<file path="config.mk">
export PLATFORM = ihp-sg13g2
export DESIGN_NAME = control_sequencer
export DESIGN_NICKNAME = d
export VERILOG_FILES = /design/src/rtl/cpu_ctrl_pkg.sv /design/src/rtl/control_rom.sv /design/src/rtl/control_sequencer.sv
export SDC_FILE = /design/constraint.sdc
export NUM_CORES = 1
export LEC_CHECK = 0
export BUFFER_PORTS_ARGS = -buffer_cell sg13g2_buf_4
export CELL_PAD_IN_SITES_DETAIL_PLACEMENT = 1
export CELL_PAD_IN_SITES_GLOBAL_PLACEMENT = 1
export CORE_AREA = 18 18 81 84
export CTS_BUF_LIST = sg13g2_buf_8
export CTS_CLUSTER_DIAMETER = 40
export CTS_CLUSTER_SIZE = 5
export DETAILED_ROUTE_END_ITERATION = 10
export DIE_AREA = 0 0 99 102
export GPL_TIMING_DRIVEN = 0
export PLACE_DENSITY = 0.72
export SYNTH_ARGS = -nofsm -noshare
export SYNTH_HDL_FRONTEND = slang
export SYNTH_HIERARCHICAL = 1
export SYNTH_SLANG_ARGS = --single-unit
</file>
<file path="constraint.sdc">
create_clock -name clk -period 1.49 [get_ports clk]
set_clock_uncertainty 0.05 [all_clocks]
set_input_delay 0.149 -clock clk [delete_from_list [all_inputs] [get_ports clk]]
set_output_delay 0.149 -clock clk [all_outputs]
set_load 0.01 [all_outputs]
</file>
<file path="src/rtl/cpu_ctrl_pkg.sv">
// Shared definitions for the CPU control path: control-word bit positions,
// single-bit control masks, opcode encoding and the fixed fetch words.
package cpu_ctrl_pkg;

    // Control word bit positions.
    localparam int unsigned BitHlt = 15;
    localparam int unsigned BitMi  = 14;
    localparam int unsigned BitRi  = 13;
    localparam int unsigned BitRo  = 12;
    localparam int unsigned BitIo  = 11;
    localparam int unsigned BitIi  = 10;
    localparam int unsigned BitAi  = 9;
    localparam int unsigned BitAo  = 8;
    localparam int unsigned BitEo  = 7;
    localparam int unsigned BitSu  = 6;
    localparam int unsigned BitBi  = 5;
    localparam int unsigned BitOi  = 4;
    localparam int unsigned BitCe  = 3;
    localparam int unsigned BitCo  = 2;
    localparam int unsigned BitJ   = 1;
    localparam int unsigned BitFi  = 0;

    localparam int unsigned CtrlW = 16;

    // One-hot masks for building control words.
    localparam logic [CtrlW-1:0] CwNone = 16'h0000;
    localparam logic [CtrlW-1:0] CwHlt  = 16'h0001 << BitHlt;
    localparam logic [CtrlW-1:0] CwMi   = 16'h0001 << BitMi;
    localparam logic [CtrlW-1:0] CwRi   = 16'h0001 << BitRi;
    localparam logic [CtrlW-1:0] CwRo   = 16'h0001 << BitRo;
    localparam logic [CtrlW-1:0] CwIo   = 16'h0001 << BitIo;
    localparam logic [CtrlW-1:0] CwIi   = 16'h0001 << BitIi;
    localparam logic [CtrlW-1:0] CwAi   = 16'h0001 << BitAi;
    localparam logic [CtrlW-1:0] CwAo   = 16'h0001 << BitAo;
    localparam logic [CtrlW-1:0] CwEo   = 16'h0001 << BitEo;
    localparam logic [CtrlW-1:0] CwSu   = 16'h0001 << BitSu;
    localparam logic [CtrlW-1:0] CwBi   = 16'h0001 << BitBi;
    localparam logic [CtrlW-1:0] CwOi   = 16'h0001 << BitOi;
    localparam logic [CtrlW-1:0] CwCe   = 16'h0001 << BitCe;
    localparam logic [CtrlW-1:0] CwCo   = 16'h0001 << BitCo;
    localparam logic [CtrlW-1:0] CwJ    = 16'h0001 << BitJ;
    localparam logic [CtrlW-1:0] CwFi   = 16'h0001 << BitFi;

    // Fetch words shared by every opcode.
    localparam logic [CtrlW-1:0] CwFetch0 = CwCo | CwMi;
    localparam logic [CtrlW-1:0] CwFetch1 = CwRo | CwIi | CwCe;

    // Opcodes 1001..1101 are unassigned and decode as NOP.
    typedef enum logic [3:0] {
        OpNop = 4'h0,
        OpLda = 4'h1,
        OpAdd = 4'h2,
        OpSub = 4'h3,
        OpSta = 4'h4,
        OpLdi = 4'h5,
        OpJmp = 4'h6,
        OpJc  = 4'h7,
        OpJz  = 4'h8,
        OpOut = 4'hE,
        OpHlt = 4'hF
    } opcode_e;

endpackage

</file>
<file path="src/rtl/control_rom.sv">
// Combinational microcode ROM: (opcode, microstep, flags) -> control word.
// Also flags the last non-empty step of the instruction so the sequencer can
// end it early when EARLY_STEP_RESET_EN is defined in the top.
module control_rom
    import cpu_ctrl_pkg::*;
#(
    parameter int unsigned OPCODE_W = 4
) (
    input  logic [OPCODE_W-1:0] i_instr,
    input  logic [2:0]          i_step,
    input  logic                i_carry,
    input  logic                i_zero,
    output logic [CtrlW-1:0]    o_ctrl,
    output logic                o_last_step
);

    opcode_e    w_op;
    logic [2:0] w_last_idx;

    assign w_op = opcode_e'(i_instr[3:0]);

    // Control word decode; steps 5..7 and unused slots stay empty.
    always_comb begin
        o_ctrl = CwNone;
        case (i_step)
            3'd0: o_ctrl = CwFetch0;
            3'd1: o_ctrl = CwFetch1;
            3'd2: begin
                case (w_op)
                    OpLda, OpAdd, OpSub, OpSta: o_ctrl = CwIo | CwMi;
                    OpLdi:                      o_ctrl = CwIo | CwAi;
                    OpJmp:                      o_ctrl = CwIo | CwJ;
                    OpJc:                       o_ctrl = i_carry ? (CwIo | CwJ) : CwNone;
                    OpJz:                       o_ctrl = i_zero ? (CwIo | CwJ) : CwNone;
                    OpOut:                      o_ctrl = CwAo | CwOi;
                    OpHlt:                      o_ctrl = CwHlt;
                    default:                    o_ctrl = CwNone;
                endcase
            end
            3'd3: begin
                case (w_op)
                    OpLda:        o_ctrl = CwRo | CwAi;
                    OpAdd, OpSub: o_ctrl = CwRo | CwBi;
                    OpSta:        o_ctrl = CwAo | CwRi;
                    default:      o_ctrl = CwNone;
                endcase
            end
            3'd4: begin
                case (w_op)
                    OpAdd:   o_ctrl = CwEo | CwAi | CwFi;
                    OpSub:   o_ctrl = CwEo | CwAi | CwSu | CwFi;
                    default: o_ctrl = CwNone;
                endcase
            end
            default: o_ctrl = CwNone;
        endcase
    end

    // Index of the last non-empty step; fetch (T1) is the minimum.
    always_comb begin
        w_last_idx = 3'd1;
        case (w_op)
            OpLda, OpSta:                 w_last_idx = 3'd3;
            OpAdd, OpSub:                 w_last_idx = 3'd4;
            OpLdi, OpJmp, OpOut, OpHlt:   w_last_idx = 3'd2;
            OpJc:                         w_last_idx = i_carry ? 3'd2 : 3'd1;
            OpJz:                         w_last_idx = i_zero ? 3'd2 : 3'd1;
            default:                      w_last_idx = 3'd1;
        endcase
    end

    assign o_last_step = (i_step >= w_last_idx);

endmodule

</file>
<file path="src/rtl/control_sequencer.sv">
// Microcoded control sequencer for the 8-bit CPU. Holds the microstep counter
// and sticky halt flag, and gates the ROM control word with reset and halt.
// Optional feature macro: EARLY_STEP_RESET_EN -- when defined, each
// instruction ends after its last non-empty microstep instead of running all
// STEPS steps.
module control_sequencer
    import cpu_ctrl_pkg::*;
#(
    parameter int unsigned STEPS    = 5,
    parameter int unsigned OPCODE_W = 4
) (
    input  logic                clk,
    input  logic                rst,
    input  logic [OPCODE_W-1:0] instr,
    input  logic                carry,
    input  logic                zero,
    output logic [CtrlW-1:0]    ctrl,
    output logic [2:0]          step,
    output logic                halted
);

    localparam logic [2:0] LastStep = 3'(STEPS - 1);

`ifdef EARLY_STEP_RESET_EN
    localparam bit EarlyEn = 1'b1;
`else
    localparam bit EarlyEn = 1'b0;
`endif

    logic [2:0]       r_step;
    logic             r_halted;
    logic [2:0]       w_step_next;
    logic             w_halted_next;
    logic [CtrlW-1:0] w_rom_ctrl;
    logic             w_last_step;
    logic             w_halt_req;
    logic             w_wrap;

    control_rom #(
        .OPCODE_W (OPCODE_W)
    ) u_rom (
        .i_instr     (instr),
        .i_step      (r_step),
        .i_carry     (carry),
        .i_zero      (zero),
        .o_ctrl      (w_rom_ctrl),
        .o_last_step (w_last_step)
    );

    // The HLT bit only appears at T2 of the HLT opcode.
    assign w_halt_req = w_rom_ctrl[BitHlt];
    assign w_wrap     = (r_step == LastStep) || (EarlyEn && w_last_step);

    // Next-state: halt freezes the counter, otherwise advance or wrap.
    always_comb begin
        w_step_next   = r_step;
        w_halted_next = r_halted;
        if (r_halted) begin
            w_step_next = r_step;
        end else if (w_halt_req) begin
            w_halted_next = 1'b1;
            w_step_next   = r_step;
        end else if (w_wrap) begin
            w_step_next = 3'd0;
        end else begin
            w_step_next = r_step + 3'd1;
        end
    end

    // Step counter and sticky halt register.
    always_ff @(posedge clk or posedge rst) begin
        if (rst) begin
            r_step   <= 3'd0;
            r_halted <= 1'b0;
        end else begin
            r_step   <= w_step_next;
            r_halted <= w_halted_next;
        end
    end

    // Output gating: reset forces zero without waiting for a clock.
    always_comb begin
        ctrl = w_rom_ctrl;
        if (rst) begin
            ctrl = CwNone;
        end else if (r_halted) begin
            ctrl = CwHlt;
        end
    end

    assign step   = r_step;
    assign halted = r_halted;

endmodule

</file>
# Word level (Yosys, flattened, before mapping)
# Index checks and enable logic that the tools add are counted.
dict set report classes {
  add_sub_neg 1
  mul 0
  n_div 0
  order_cmp 0
  eq_ne 14
  shifts 0
  muxes 11
  n_bitwise 2
  reduce_logical 4
}
# cell count
set ops {}
lappend ops {{one-hot mux 16 bit (7 select lines)} 1}
lappend ops {{one-hot mux 16 bit (5 select lines)} 1}
lappend ops {{one-hot mux 14 bit (3 select lines)} 1}
lappend ops {{2-to-1 mux 16 bit} 2}
lappend ops {{2-to-1 mux 12 bit} 2}
lappend ops {{one-hot mux 10 bit (2 select lines)} 1}
lappend ops {{equality test 4 x 3 -> 1 bit, second input constant} 4}
lappend ops {{equality test 4 bit, second input constant} 3}
lappend ops {{equality test 4 x 2 -> 1 bit, second input constant} 2}
lappend ops {{equality test 3 x 2 -> 1 bit, second input constant} 2}
lappend ops {{equality test 4 x 1 -> 1 bit, second input constant} 1}
lappend ops {{OR reduction 4 bit} 1}
lappend ops {{adder 3 x 1 -> 3 bit, second input constant} 1}
lappend ops {{equality test 3 x 1 -> 1 bit, second input constant} 1}
lappend ops {{equality test 3 bit, second input constant} 1}
lappend ops {{logical NOT 3 bit} 1}
lappend ops {{2-to-1 mux 3 bit} 1}
lappend ops {{2-to-1 mux 1 bit} 2}
lappend ops {{inverter 1 bit} 2}
lappend ops {{AND reduction 2 bit} 1}
lappend ops {{OR reduction 2 bit} 1}
dict set report word_totals {
  register_bits 4
  latchBits 0
  ram_bits 0
  rom_bits 0
  input_bits 8
  out_inout_bits 20
  elab_cells 34
  n_memories 0
}

# Depth between registers and ports, before layout
# Gate-level depths: netlist (run 1).
dict set report depth {
  word_depth 6
  depth_mapped 7
}

# Cells and area by module
# The synthesis (run 1) kept the hierarchy.
# mod n_inst cells_each area_per_inst_um2 seq_area_each_um2
set by_module_without_submodules {}
lappend by_module_without_submodules {control_rom 1 67 698.5 0.0}
lappend by_module_without_submodules {control_sequencer 1 36 508.0 196.0}

# Worst setup path before layout (run 1)
# No wires, ideal clock.
dict set report synth_timing {
  kind {register to register}
  startpoint {register r_step[1], in the netlist step[1]}
  endpoint {register r_step[0], in the netlist step[0]}
  setup_ns 0.123
  t_arrival_ns 0.964
  t_required_ns 1.317
  setup_slack_ns 0.353
  path_stages_with_launch 6
  path_buffers 0
  synth_period_minus_slack_ns 1.137
  cell_sequence {dfrbpq_1 > nor2b_1 > nand2b_1 > nor3_1 > nor2_2 > mux2_2}
}
dict set report synth_via {
  elab_chain_len 4
  elab_cells_between_ends 9
}
# item line_no
set synth_lines {}
lappend synth_lines {{start: declaration} control_sequencer.sv:30} ;# logic [2:0] r_step;
lappend synth_lines {{start signal: assignment} control_sequencer.sv:76} ;# r_step <= w_step_next;
lappend synth_lines {{equality test 3 bit (tied with other cells)} control_rom.sv:25} ;# case (i_step)
lappend synth_lines {{one-hot mux 16 bit (5 select lines) (*)} control_rom.sv:25}
lappend synth_lines {{net w_rom_ctrl[15]} control_sequencer.sv:34} ;# logic [CtrlW-1:0] w_rom_ctrl;
lappend synth_lines {{inverter 1 bit (no source line) (*)} n/a}
lappend synth_lines {{AND reduction 2 bit (no source line) (*)} n/a}
# Mark *: on every way through the listed nets, which the timed path passes. The rest lies on a longest branch.
# A chain may end at the register's enable or synchronous reset.

# Final worst setup path (run 1)
dict set report layout_timing {
  startpoint {register r_step[1], in the netlist step[1]}
  endpoint {output port ctrl[15]}
}
dict set report layout_via {
  elab_chain_len 4
  elab_cells_between_ends 8
}
# item line_no
set layout_lines {}
lappend layout_lines {{equality test 3 bit (tied with other cells)} control_rom.sv:25}
lappend layout_lines {{one-hot mux 16 bit (5 select lines) (*)} control_rom.sv:25}
lappend layout_lines {{net w_rom_ctrl[15]} control_sequencer.sv:34}
lappend layout_lines {{2-to-1 mux 16 bit (*)} control_sequencer.sv:86} ;# end else if (r_halted) begin
lappend layout_lines {{2-to-1 mux 16 bit (*)} control_sequencer.sv:84} ;# if (rst) begin
lappend layout_lines {{end: declaration} control_sequencer.sv:17} ;# output logic [CtrlW-1:0] ctrl,
# Marks and branches as above.

==> impl_metrics.prom, run 1 <==
# TYPE chip_impl_metric gauge
chip_impl_info{name="critical_path.endpoint_type",value="output port"} 1
chip_impl_metric{name="p_switching",unit="mW"} 0.315
chip_impl_metric{name="drcViolationCount",unit=""} 0
chip_impl_metric{name="hpwlAfterDp",unit="mm"} 2.25
chip_impl_metric{name="fmaxAchievable",unit="GHz"} 0.738
chip_impl_metric{name="cts-hold-fix-buffers",unit=""} 0
chip_impl_metric{name="tightest_slew",unit="ns"} 0.170
chip_impl_metric{name="area_growth",unit="%"} 49.7
chip_impl_metric{name="ios",unit=""} 28
chip_impl_metric{name="period_minus_slack",unit="ns"} 1.35
chip_impl_metric{name="fraction_of_layout_cells_with_a_size_suffix_above_1",unit="%"} 35.2
chip_impl_metric{name="maxCapViolCount",unit=""} 0
chip_impl_metric{name="floorplan.die.width",unit="µm"} 99
chip_impl_metric{name="die_area",unit="mm²"} 0.0101
chip_impl_metric{name="numCtsBuffers",unit=""} 3
chip_impl_metric{name="seq_power_share",unit="%"} 28.0
chip_impl_metric{name="post-place-ws",unit="ns"} 0.0431
chip_impl_metric{name="antennaDiodeCount",unit=""} 0
chip_impl_info{name="tritoncts_clock_tree",value="built"} 1
chip_impl_metric{name="setup_viol",unit=""} 0
chip_impl_metric{name="gp_congestion",unit=""} 0.531
chip_impl_info{name="crit_start",value="step[1]$_DFFE_PP0P_"} 1
chip_impl_metric{name="die_y",unit="µm"} 102
chip_impl_metric{name="route.vias.total",unit=""} 613
chip_impl_metric{name="netlist_area",unit="mm²"} 0.00105
chip_impl_metric{name="final_cell_count_no_fill",unit=""} 125
chip_impl_metric{name="slew_violations",unit=""} 0
chip_impl_metric{name="core",unit="mm²"} 0.00401
chip_impl_metric{name="syn-mean-instance-area",unit="µm²"} 11.8
chip_impl_metric{name="groute.usage.overall",unit="%"} 3.96
chip_impl_metric{name="port_buffers",unit=""} 26
chip_impl_metric{name="final.setup.worst_slack",unit="ns"} 0.136
chip_impl_metric{name="synth-warning-count",unit=""} 4
chip_impl_metric{name="grt_pass1_vias",unit=""} 654
chip_impl_info{name="crit_type",value="register to output port"} 1
chip_impl_info{name="hold_path_class",value="input port to async pin"} 1
chip_impl_metric{name="worstPathRequired",unit="ns"} 1.29
chip_impl_metric{name="number_of_cell_rows",unit=""} 17
chip_impl_metric{name="post_synth_inst_count",unit=""} 89
chip_impl_metric{name="first_iter_violations",unit=""} 35
chip_impl_metric{name="syn-num-nets",unit=""} 97
chip_impl_metric{name="crit_path_max_fanout",unit=""} 8
chip_impl_metric{name="final-hold-violation-count",unit=""} 0
chip_impl_metric{name="pwr-share-clk",unit="%"} 19.5
chip_impl_metric{name="drt-vias-per-instance",unit=""} 4.90
chip_impl_metric{name="arrival",unit="ns"} 1.16
chip_impl_info{name="outcome",value="finished, final reports clean"} 1
chip_impl_metric{name="well_tap_count",unit=""} 0
chip_impl_metric{name="cts_h_tree_lvls",unit=""} 1
chip_impl_metric{name="r2r_cells",unit=""} 8
chip_impl_metric{name="clkSinkCount",unit=""} 4
chip_impl_metric{name="final_period_util",unit="%"} 90.9
chip_impl_metric{name="fanout_violations",unit=""} 0
chip_impl_metric{name="placed_cells",unit=""} 119
chip_impl_metric{name="initial_utilization",unit="%"} 26.1
chip_impl_metric{name="swShare",unit="%"} 33.1
chip_impl_metric{name="worst_skew_pair.late_latency",unit="ns"} 0.12
chip_impl_metric{name="intPower",unit="mW"} 0.635
chip_impl_metric{name="route.antenna.remaining_nets",unit=""} 0
chip_impl_metric{name="cts.clk_slew.worst_paths",unit="ns"} 0.02
chip_impl_metric{name="route.final.wire_length",unit="mm"} 2.65
chip_impl_metric{name="grt_start_max_net_pins",unit=""} 9
chip_impl_metric{name="finalSetupTns",unit="ns"} 0
chip_impl_metric{name="num-nets-final",unit=""} 135
chip_impl_metric{name="avgRoutedWirePerCell",unit="µm"} 21.2
chip_impl_info{name="cts.root.buffer_cell",value="buf_8"} 1
chip_impl_metric{name="p_comb_share",unit="%"} 52.5
chip_impl_metric{name="drt_pass1_iterations",unit=""} 4
chip_impl_info{name="crit_path_start_kind",value="register"} 1
chip_impl_metric{name="power_density",unit="mW/mm²"} 606
chip_impl_metric{name="grt_overflow_total",unit=""} 0
chip_impl_info{name="reg_to_reg_critical_path_startpoint",value="step[1]$_DFFE_PP0P_"} 1
chip_impl_metric{name="worst_max_slew_margin_expressed_relative_to_the_limit",unit="%"} 93.2
chip_impl_metric{name="wire_length_of_the_first_global_routing_pass",unit="mm"} 4.39
chip_impl_metric{name="p_leak",unit="nW"} 153
chip_impl_metric{name="post-route-util",unit="%"} 39.1
chip_impl_metric{name="worst_ir_drop_vdd",unit="µV"} 5080
chip_impl_metric{name="max-clock-path-buffers",unit=""} 2
chip_impl_info{name="unrepaired_setup_endpoints_after_global_routing",value="false"} 1
chip_impl_metric{name="grt_antenna_before_repair",unit=""} 0
## registers in the layout (all words and copies together), names as in the netlist
name    flops
halted      1
step        3
## worst max-delay path, cell delays in order (launching register included)
cell	delay, ns
dfrbpq_1	0.17
buf_2	0.13
nor2b_2	0.17
nand2b_2	0.10
nor3_1	0.16
nor2_2	0.11
nor2_1	0.08
buf_4	0.11
## repair_timing
action,4_1_cts,5_1_grt
hold endpoints to repair,0,0
gates resized for setup,1,3
setup buffers,3,0
endpoints found under the setup margin,3,5
## power groups by stage
stage	registers (mW)	logic, mW	clock network [mW]
after floorplan	0.278	0.266	0
after global placement	0.281	0.432	0
after detailed placement	0.267	0.472	0
after CTS	0.268	0.492	0.187
after global routing	0.276	0.554	0.196
final	0.266	0.499	0.185
## cell type report
| cell class | instances | area, µm² |
|---|---|---|
| timing repair buffer | 33 | 430 |
| multi-input combinational | 69 | 689 |
| inverter | 8 | 45.4 |
| fill | 313 | 2440 |
| sequential | 4 | 196 |
| clock buffer | 3 | 70.8 |
| buffer | 8 | 136 |
## worst paths after layout
check                           slack, ns             endpoint
worst min-delay path                 0.26  step[1]$_DFFE_PP0P_
worst max register to register       0.32  step[2]$_DFFE_PP0P_
worst min register to register       0.33  step[1]$_DFFE_PP0P_
max in group asynchronous            1.11  step[0]$_DFFE_PP0P_
worst max-delay path                 0.14             ctrl[15]
min in group clk                     0.33  step[1]$_DFFE_PP0P_
## per-layer routing
layer | track usage, % | share of wire, % | routed length (µm) | vias to the layer above
Metal1 | - | - | - | 358
Metal2 | 11.5 | 65 | 1740 | 255
Metal3 | 5.05 | 34 | 914 | 0
Metal4 | 0 | 0 | 0 | 0
Metal5 | 0 | 0 | 0 | -
## layout by cell type (no fill, tap or decap), drive strengths merged
cell,n
nand3,1
inv,8
and3,1
a21oi,4
dfrbpq,4
a21o,2
nand2,6
nand4,1
nor2b,6
nor3,5
buf,44
mux2,1
nor2,10
and2,16
nand2b,4
nand3b,1
or2,1
a221oi,1
o21ai,3
xor2,2
xnor2,1
a22oi,1
nor4,2
## per-stage QoR
step                power, mW  cell area (µm²)  hold WS [ns]
floorplan               0.543             1050         0.286
global placement        0.713             1420         0.317
detailed placement      0.740             1450         0.330
CTS                     0.946             1550         0.261
global route             1.03             1570         0.275
finish                  0.950             1570         0.260
(Power assumes the default switching activity.)
==> inputs of run 2 (changes only) <==
--- a/config.mk
+++ b/config.mk
@@ -15,8 +15,7 @@
 export DETAILED_ROUTE_END_ITERATION = 10
 export DIE_AREA = 0 0 99 102
 export GPL_TIMING_DRIVEN = 0
-export PLACE_DENSITY = 0.72
+export PLACE_DENSITY = 0.58
 export SYNTH_ARGS = -nofsm -noshare
 export SYNTH_HDL_FRONTEND = slang
-export SYNTH_HIERARCHICAL = 1
 export SYNTH_SLANG_ARGS = --single-unit
==> run 2 against run 1 <==
Synthesized cell count shrank 26%; total power shrank 62%; flip-flop and latch count is the same; via count shrank 14%; hold slack gained 0.027 ns; die area is the same.
==> impl_metrics.prom, run 2 <==
# TYPE chip_impl_metric gauge
chip_impl_metric{name="final_period_util",unit="%"} 88.7
chip_impl_metric{name="initial_utilization",unit="%"} 20.7
chip_impl_metric{name="final-hold-violation-count",unit=""} 0
chip_impl_metric{name="post_synth_inst_count",unit=""} 66
chip_impl_info{name="hold_path_class",value="input port to async pin"} 1
chip_impl_metric{name="netlist_area",unit="µm²"} 831
chip_impl_metric{name="route.antenna.remaining_nets",unit=""} 0
chip_impl_metric{name="numCtsBuffers",unit=""} 3
chip_impl_metric{name="number_of_cell_rows",unit=""} 17
chip_impl_metric{name="length_of_routed_wiring_on_metal2",unit="mm"} 1.31
chip_impl_metric{name="crit_path_max_fanout",unit=""} 8
chip_impl_metric{name="first_iter_violations",unit=""} 42
chip_impl_metric{name="power_density",unit="mW/mm²"} 275
chip_impl_metric{name="maxCapViolCount",unit=""} 0
chip_impl_metric{name="wire_length_of_the_first_global_routing_pass",unit="mm"} 3.88
chip_impl_metric{name="drt_pass1_iterations",unit=""} 3
chip_impl_metric{name="gp_congestion",unit=""} 0.484
chip_impl_metric{name="fanout_violations",unit=""} 0
chip_impl_metric{name="slew_violations",unit=""} 0
chip_impl_info{name="cts.root.buffer_cell",value="buf_8"} 1
chip_impl_metric{name="well_tap_count",unit=""} 0
chip_impl_metric{name="drcViolationCount",unit=""} 0
chip_impl_metric{name="post_dp_cell_area",unit="mm²"} 0.00124
chip_impl_metric{name="area_growth",unit="%"} 58.7
chip_impl_metric{name="synth-warning-count",unit=""} 1
chip_impl_metric{name="die_y",unit="µm"} 102
chip_impl_metric{name="drt-vias-per-instance",unit=""} 5.32
chip_impl_metric{name="seq_area_frac_synth",unit="%"} 23.6
chip_impl_metric{name="worst_max_slew_margin_expressed_relative_to_the_limit",unit="%"} 91.9
chip_impl_metric{name="worst_skew_pair.late_latency",unit="ns"} 0.12
chip_impl_metric{name="grt_antenna_before_repair",unit=""} 0
chip_impl_info{name="outcome",value="finished, final reports clean"} 1
chip_impl_metric{name="largest_register_ffs",unit=""} 3
chip_impl_metric{name="hpwlAfterDp",unit="mm"} 2.09
chip_impl_metric{name="fraction_of_layout_cells_with_a_size_suffix_above_1",unit="%"} 36.4
chip_impl_metric{name="p_leak",unit="nW"} 168
chip_impl_metric{name="setup_viol",unit=""} 0
chip_impl_metric{name="cts-hold-fix-buffers",unit=""} 0
chip_impl_metric{name="number_of_flip_flops_and_latches_in_the_synthesized_netlist",unit=""} 4
chip_impl_metric{name="num-nets-final",unit=""} 109
chip_impl_metric{name="postCtsSetupBuffers",unit=""} 0
chip_impl_metric{name="yosys.area.top_type_share",unit="%"} 23.6
chip_impl_info{name="synth_top_flop_cell",value="dfrbpq_1"} 1
chip_impl_metric{name="wl_metal3",unit="mm"} 1.06
chip_impl_metric{name="grt_pass1_vias",unit=""} 595
chip_impl_metric{name="grt_overflow_total",unit=""} 0
chip_impl_metric{name="floorplan.die.width",unit="µm"} 99
chip_impl_info{name="most-common-layout-cells",value="26 x buf_4, 7 x inv_1, 6 x buf_1"} 1
chip_impl_metric{name="avgRoutedWirePerCell",unit="µm"} 23.9
chip_impl_info{name="top_layer",value="Metal3"} 1
chip_impl_metric{name="clkSinkCount",unit=""} 4
chip_impl_metric{name="final_cell_count_no_fill",unit=""} 99
chip_impl_metric{name="syn-mean-instance-area",unit="µm²"} 12.6
chip_impl_metric{name="antennaDiodeCount",unit=""} 0
chip_impl_info{name="crit_path_start_kind",value="register"} 1
chip_impl_metric{name="fmaxAchievable",unit="GHz"} 0.757
chip_impl_metric{name="fin_worst_hold_slack",unit="ns"} 0.287
chip_impl_metric{name="port_buffers",unit=""} 26
chip_impl_metric{name="die_area",unit="mm²"} 0.0101
chip_impl_info{name="unrepaired_setup_endpoints_after_global_routing",value="false"} 1
chip_impl_metric{name="placed_cells",unit=""} 96
chip_impl_info{name="most_instantiated_library_cell_after_synthesis",value="inv_1"} 1
chip_impl_metric{name="total_power",unit="mW"} 0.363
chip_impl_metric{name="worstPathRequired",unit="ns"} 1.29
chip_impl_metric{name="route.vias.total",unit=""} 527
chip_impl_info{name="commonest_non_fill_non_tap_cell_in_the_layout",value="buf_4"} 1
chip_impl_info{name="commonest_cells_post_synth",value="7 x inv_1, 6 x nor4_1, 5 x nand2b_1, 5 x nor2_1, 5 x nor3_1"} 1
chip_impl_metric{name="finalSetupTns",unit="ns"} 0
chip_impl_metric{name="cts.clk_slew.worst_paths",unit="ns"} 0.02
chip_impl_info{name="tritoncts_clock_tree",value="built"} 1
chip_impl_info{name="crit_type",value="register to output port"} 1
chip_impl_metric{name="ios",unit=""} 28
chip_impl_info{name="synth_top_area_cell",value="dfrbpq_1"} 1
chip_impl_metric{name="synth.lib_cells_used.distinct",unit=""} 24
chip_impl_metric{name="tightest_slew",unit="ns"} 0.202
chip_impl_metric{name="grt_start_max_net_pins",unit=""} 9
chip_impl_info{name="critical_path.endpoint_type",value="output port"} 1
chip_impl_metric{name="core",unit="mm²"} 0.00401
chip_impl_metric{name="max-clock-path-buffers",unit=""} 2
chip_impl_info{name="netlist_top_cells_area",value="dfrbpq_1 24%, nor4_1 7.9%, a21o_1 6.1%"} 1
chip_impl_metric{name="syn-num-nets",unit=""} 74
chip_impl_metric{name="period_minus_slack",unit="ns"} 1.32
chip_impl_metric{name="worst_ir_drop_vdd",unit="µV"} 4160
chip_impl_metric{name="route.final.wire_length",unit="mm"} 2.37
chip_impl_metric{name="arrival",unit="ns"} 1.12
chip_impl_metric{name="cts_repair_resize_count",unit=""} 0
chip_impl_metric{name="finish.instance_area",unit="mm²"} 0.00132
chip_impl_metric{name="groute.usage.overall",unit="%"} 3.49
chip_impl_metric{name="cts_h_tree_lvls",unit=""} 1
chip_impl_metric{name="dr_wl_metal4",unit="µm"} 0
[run 2: final timing paths]
kind	from	end	slack, ns	cells past startpoint
min in group clk	halted$_DFF_PP0_	step[0]$_DFFE_PP0P_	0.29	1
max in group asynchronous	rst	step[1]$_DFFE_PP0P_	1.08	2
max reg2reg	step[2]$_DFFE_PP0P_	step[0]$_DFFE_PP0P_	0.47	5
min	rst	step[0]$_DFFE_PP0P_	0.29	2
max	step[0]$_DFFE_PP0P_	ctrl[4]	0.17	5
min reg2reg	halted$_DFF_PP0_	step[0]$_DFFE_PP0P_	0.29	1
[run 2: kinds of logic after synthesis]
group           synth area share (%)
simple gates                    46.3
buf+inv                         12.0
flops                           23.6
compound gates                  14.6
xor+xnor                        3.49
[run 2: routing by layer]
metal	GRT usage [%]	vias to the layer above
Metal1	-	303
Metal2	8.89	224
Metal3	5.43	0
Metal4	0	0
Metal5	0	-
[run 2: worst max-delay path, stage by stage, from the launching register on]
cell      delay (ns)
dfrbpq_1        0.21
buf_8           0.10
buf_1           0.14
or4_2           0.29
nor3_1          0.13
buf_4           0.13
[run 2: report_power, final]
group,total (mW),switching (mW),internal [mW]
Sequential,0.140,0.000629,0.139
Combinational,0.0387,0.0199,0.0188
Clock,0.184,0.0372,0.147
[run 2: layout make-up]
type	count	area (µm²)
fill	313	2690
multi-input combinational	51	546
timing repair buffer	30	406
sequential	4	196
clock buffer	3	70.8
buffer	4	61.7
inverter	7	38.1
[run 2: stage by stage]
| step | worst slack (ns) | util [%] |
|---|---|---|
| after floorplan | 0.489 | - |
| after global placement | 0.354 | 30.1 |
| after detailed placement | 0.202 | 30.9 |
| after CTS | 0.0757 | 32.6 |
| after global routing | 0.0602 | 32.9 |
| final | 0.168 | 32.9 |
==> inputs of run 3 (changes only) <==
--- a/config.mk
+++ b/config.mk
@@ -7,15 +7,15 @@
 export LEC_CHECK = 0
 export BUFFER_PORTS_ARGS = -buffer_cell sg13g2_buf_4
 export CELL_PAD_IN_SITES_DETAIL_PLACEMENT = 1
-export CELL_PAD_IN_SITES_GLOBAL_PLACEMENT = 1
+export CELL_PAD_IN_SITES_GLOBAL_PLACEMENT = 2
 export CORE_AREA = 18 18 81 84
 export CTS_BUF_LIST = sg13g2_buf_8
-export CTS_CLUSTER_DIAMETER = 40
+export CTS_CLUSTER_DIAMETER = 200
 export CTS_CLUSTER_SIZE = 5
 export DETAILED_ROUTE_END_ITERATION = 10
 export DIE_AREA = 0 0 99 102
 export GPL_TIMING_DRIVEN = 0
-export PLACE_DENSITY = 0.58
+export PLACE_DENSITY = 0.71
 export SYNTH_ARGS = -nofsm -noshare
 export SYNTH_HDL_FRONTEND = slang
 export SYNTH_SLANG_ARGS = --single-unit
==> run 3 against run 2 <==
Final cell count unchanged; cell area is the same; largest power group unchanged; critical endpoint is now ctrl[14]; non-clock buffer count is the same; largest cell class unchanged; sequential share of layout area stayed put; via count grew 8.7%; fmax grew 0.74%; global-route usage about the same; wire length rose by 0.63%; sequential power is essentially flat.
==> impl_metrics.prom, run 3 (synthesized netlist as in run 2, its figures left out) <==
# TYPE chip_impl_metric gauge
chip_impl_metric{name="largest_register_ffs",unit=""} 3
chip_impl_metric{name="antennaDiodeCount",unit=""} 0
chip_impl_info{name="timing.critical_path.max_delay_family",value="simple AND/OR/NAND/NOR gates"} 1
chip_impl_info{name="reg_to_reg_critical_path_startpoint",value="step[2]$_DFFE_PP0P_"} 1
chip_impl_info{name="crit_path_start_kind",value="register"} 1
chip_impl_info{name="timing.critical_path.slowest_stage_cell",value="nor4_1"} 1
chip_impl_metric{name="worst_max_slew_margin_expressed_relative_to_the_limit",unit="%"} 92.0
chip_impl_metric{name="slew_violations",unit=""} 0
chip_impl_metric{name="die_area",unit="mm²"} 0.0101
chip_impl_metric{name="arrival",unit="ns"} 1.11
chip_impl_metric{name="grt_start_max_net_pins",unit=""} 9
chip_impl_metric{name="slowest_delay",unit="ns"} 0.23
chip_impl_metric{name="maxCapViolCount",unit=""} 0
chip_impl_metric{name="finalSetupTns",unit="ns"} 0
chip_impl_metric{name="cell_depth_of_the_worst_setup_path",unit=""} 6
chip_impl_metric{name="final.fill_count",unit=""} 302
chip_impl_metric{name="worst_skew_pair.late_latency",unit="ns"} 0.12
chip_impl_metric{name="setup_viol",unit=""} 0
chip_impl_info{name="hold_path_class",value="register to register"} 1
chip_impl_info{name="tritoncts_clock_tree",value="built"} 1
chip_impl_metric{name="p_comb_share",unit="%"} 10.7
chip_impl_metric{name="cts_repair_resize_count",unit=""} 0
chip_impl_metric{name="well_tap_count",unit=""} 0
chip_impl_metric{name="drt_pass1_iterations",unit=""} 4
chip_impl_metric{name="seq_power_share",unit="%"} 38.4
chip_impl_metric{name="tightest_slew",unit="ns"} 0.199
chip_impl_metric{name="worst_ir_drop_vdd",unit="µV"} 5040
chip_impl_metric{name="core",unit="mm²"} 0.00401
chip_impl_metric{name="ios",unit=""} 28
chip_impl_info{name="timing.critical_path.cells",value="buf_8 -> buf_1 -> nor4_1 -> nand4_1 -> nand2b_1 -> buf_4"} 1
chip_impl_metric{name="final_cell_count_no_fill",unit=""} 99
chip_impl_info{name="most-common-layout-cells",value="26 x buf_4, 7 x inv_1, 6 x buf_1"} 1
chip_impl_info{name="reg2reg_to",value="step[0]$_DFFE_PP0P_"} 1
chip_impl_metric{name="grt_antenna_before_repair",unit=""} 0
chip_impl_metric{name="numCtsBuffers",unit=""} 3
chip_impl_metric{name="area_growth",unit="%"} 58.7
chip_impl_info{name="unrepaired_setup_endpoints_after_global_routing",value="false"} 1
chip_impl_metric{name="grt_pass1_vias",unit=""} 605
chip_impl_metric{name="number_of_cell_rows",unit=""} 17
chip_impl_metric{name="r2r_cells",unit=""} 5
chip_impl_metric{name="postCtsSetupBuffers",unit=""} 0
chip_impl_metric{name="worstPathRequired",unit="ns"} 1.29
chip_impl_metric{name="avgRoutedWirePerCell",unit="µm"} 24.1
chip_impl_metric{name="route.vias.total",unit=""} 573
chip_impl_metric{name="power_density",unit="mW/mm²"} 276
chip_impl_info{name="crit_path_end",value="ctrl[14]"} 1
chip_impl_metric{name="num-nets-final",unit=""} 109
chip_impl_metric{name="cts-hold-fix-buffers",unit=""} 0
chip_impl_metric{name="die_y",unit="µm"} 102
chip_impl_info{name="outcome",value="finished, final reports clean"} 1
chip_impl_metric{name="cts_h_tree_lvls",unit=""} 1
chip_impl_metric{name="p_leak",unit="nW"} 169
chip_impl_metric{name="groute.usage.overall",unit="%"} 3.48
chip_impl_info{name="cts.root.buffer_cell",value="buf_8"} 1
chip_impl_metric{name="intPower",unit="mW"} 0.305
chip_impl_metric{name="grt_overflow_total",unit=""} 0
chip_impl_metric{name="post-route-util",unit="%"} 32.9
chip_impl_metric{name="timing.critical_path.buf_inv",unit=""} 3
chip_impl_metric{name="gp_congestion",unit=""} 0.484
chip_impl_metric{name="drcViolationCount",unit=""} 0
chip_impl_metric{name="cts.clk_slew.worst_paths",unit="ns"} 0.02
chip_impl_metric{name="r2r_slack",unit="ns"} 0.47
chip_impl_metric{name="route.final.wire_length",unit="mm"} 2.38
chip_impl_metric{name="wire_length_of_the_first_global_routing_pass",unit="mm"} 3.90
chip_impl_metric{name="port_buffers",unit=""} 26
chip_impl_metric{name="initial_utilization",unit="%"} 20.7
chip_impl_metric{name="route.antenna.remaining_nets",unit=""} 0
chip_impl_metric{name="final-hold-violation-count",unit=""} 0
chip_impl_metric{name="placed_cells",unit=""} 96
chip_impl_metric{name="fraction_of_layout_cells_with_a_size_suffix_above_1",unit="%"} 36.4
chip_impl_metric{name="max-clock-path-buffers",unit=""} 2
chip_impl_info{name="critical_path.endpoint_type",value="output port"} 1
chip_impl_info{name="crit_start",value="step[0]$_DFFE_PP0P_"} 1
chip_impl_info{name="commonest_non_fill_non_tap_cell_in_the_layout",value="buf_4"} 1
chip_impl_info{name="crit_type",value="register to output port"} 1
chip_impl_metric{name="pwr-share-clk",unit="%"} 50.8
chip_impl_metric{name="fanout_violations",unit=""} 0
chip_impl_metric{name="fmaxAchievable",unit="GHz"} 0.762
chip_impl_metric{name="clkSinkCount",unit=""} 4
chip_impl_metric{name="hpwlAfterDp",unit="mm"} 2.05
chip_impl_metric{name="p_switching",unit="mW"} 0.0583
chip_impl_metric{name="crit_path_max_fanout",unit=""} 8
chip_impl_metric{name="first_iter_violations",unit=""} 28
chip_impl_metric{name="period_minus_slack",unit="ns"} 1.31
chip_impl_metric{name="floorplan.die.width",unit="µm"} 99
chip_impl_metric{name="final_period_util",unit="%"} 88.1
chip_impl_metric{name="drt-vias-per-instance",unit=""} 5.79
chip_impl_metric{name="swShare",unit="%"} 16.0
==> run 3: cell counts in the layout (fill, tap and decap cells not counted) <==
Identical to the previous run, type by type.
==> run 3: worst reg2reg max path: cells and delay by family, from the launching register on <==
family | cells | stage delay [ns]
AND/OR/NAND/NOR | 3 | 0.43
flip-flops | 1 | 0.17
buffers and inverters | 1 | 0.14
AO/OA/AOI/OAI | 1 | 0.11
==> run 3: area by class of cell <==
type                    count  area [µm²]  share of cell area, %
plain buffers               4        61.7                   4.68
clock buffers               3        70.8                   5.36
inverters                   7        38.1                   2.89
multi-input cells          51         546                   41.4
flip-flops and latches      4         196                   14.9
repair buffers             30         406                   30.8
==> run 3: per-stage QoR <==
step | hold WS, ns | power, mW | instance area [µm²] | worst slack (ns)
after floorplan | 0.277 | 0.159 | 831 | 0.489
after global placement | 0.302 | 0.179 | 1210 | 0.349
after detailed placement | 0.283 | 0.180 | 1240 | 0.195
after CTS | 0.288 | 0.366 | 1310 | 0.0633
after global routing | 0.298 | 0.378 | 1320 | 0.0546
final | 0.283 | 0.364 | 1320 | 0.178
==> run 3: worst min path at each step <==
stage                                   start  cells after the start                  end  slack (ns)
final                        halted$_DFF_PP0_                      1  step[0]$_DFFE_PP0P_        0.28
after global routing         halted$_DFF_PP0_                      1  step[0]$_DFFE_PP0P_        0.30
after CTS                    halted$_DFF_PP0_                      1  step[0]$_DFFE_PP0P_        0.29
after detailed placement     halted$_DFF_PP0_                      1  step[0]$_DFFE_PP0P_        0.28
after global placement    step[1]$_DFFE_PP0P_                      1  step[1]$_DFFE_PP0P_        0.30
after floorplan                      instr[0]                      1              ctrl[8]        0.28
==> run 3: routing by layer <==
layer	up-vias	wire length (µm)	global-route usage (%)
Metal1	302	-	-
Metal5	-	0	0
Metal2	267	1300	8.74
Metal4	0	6	0
Metal3	4	1080	5.50
==> run 3: power by group through the flow <==
| stage | clock network, mW | registers (mW) | logic, mW |
|---|---|---|---|
| after floorplan | 0 | 0.141 | 0.0181 |
| after global placement | 0 | 0.141 | 0.0381 |
| after detailed placement | 0 | 0.141 | 0.0391 |
| after CTS | 0.187 | 0.140 | 0.0393 |
| after global routing | 0.195 | 0.140 | 0.0432 |
| final | 0.185 | 0.140 | 0.0391 |
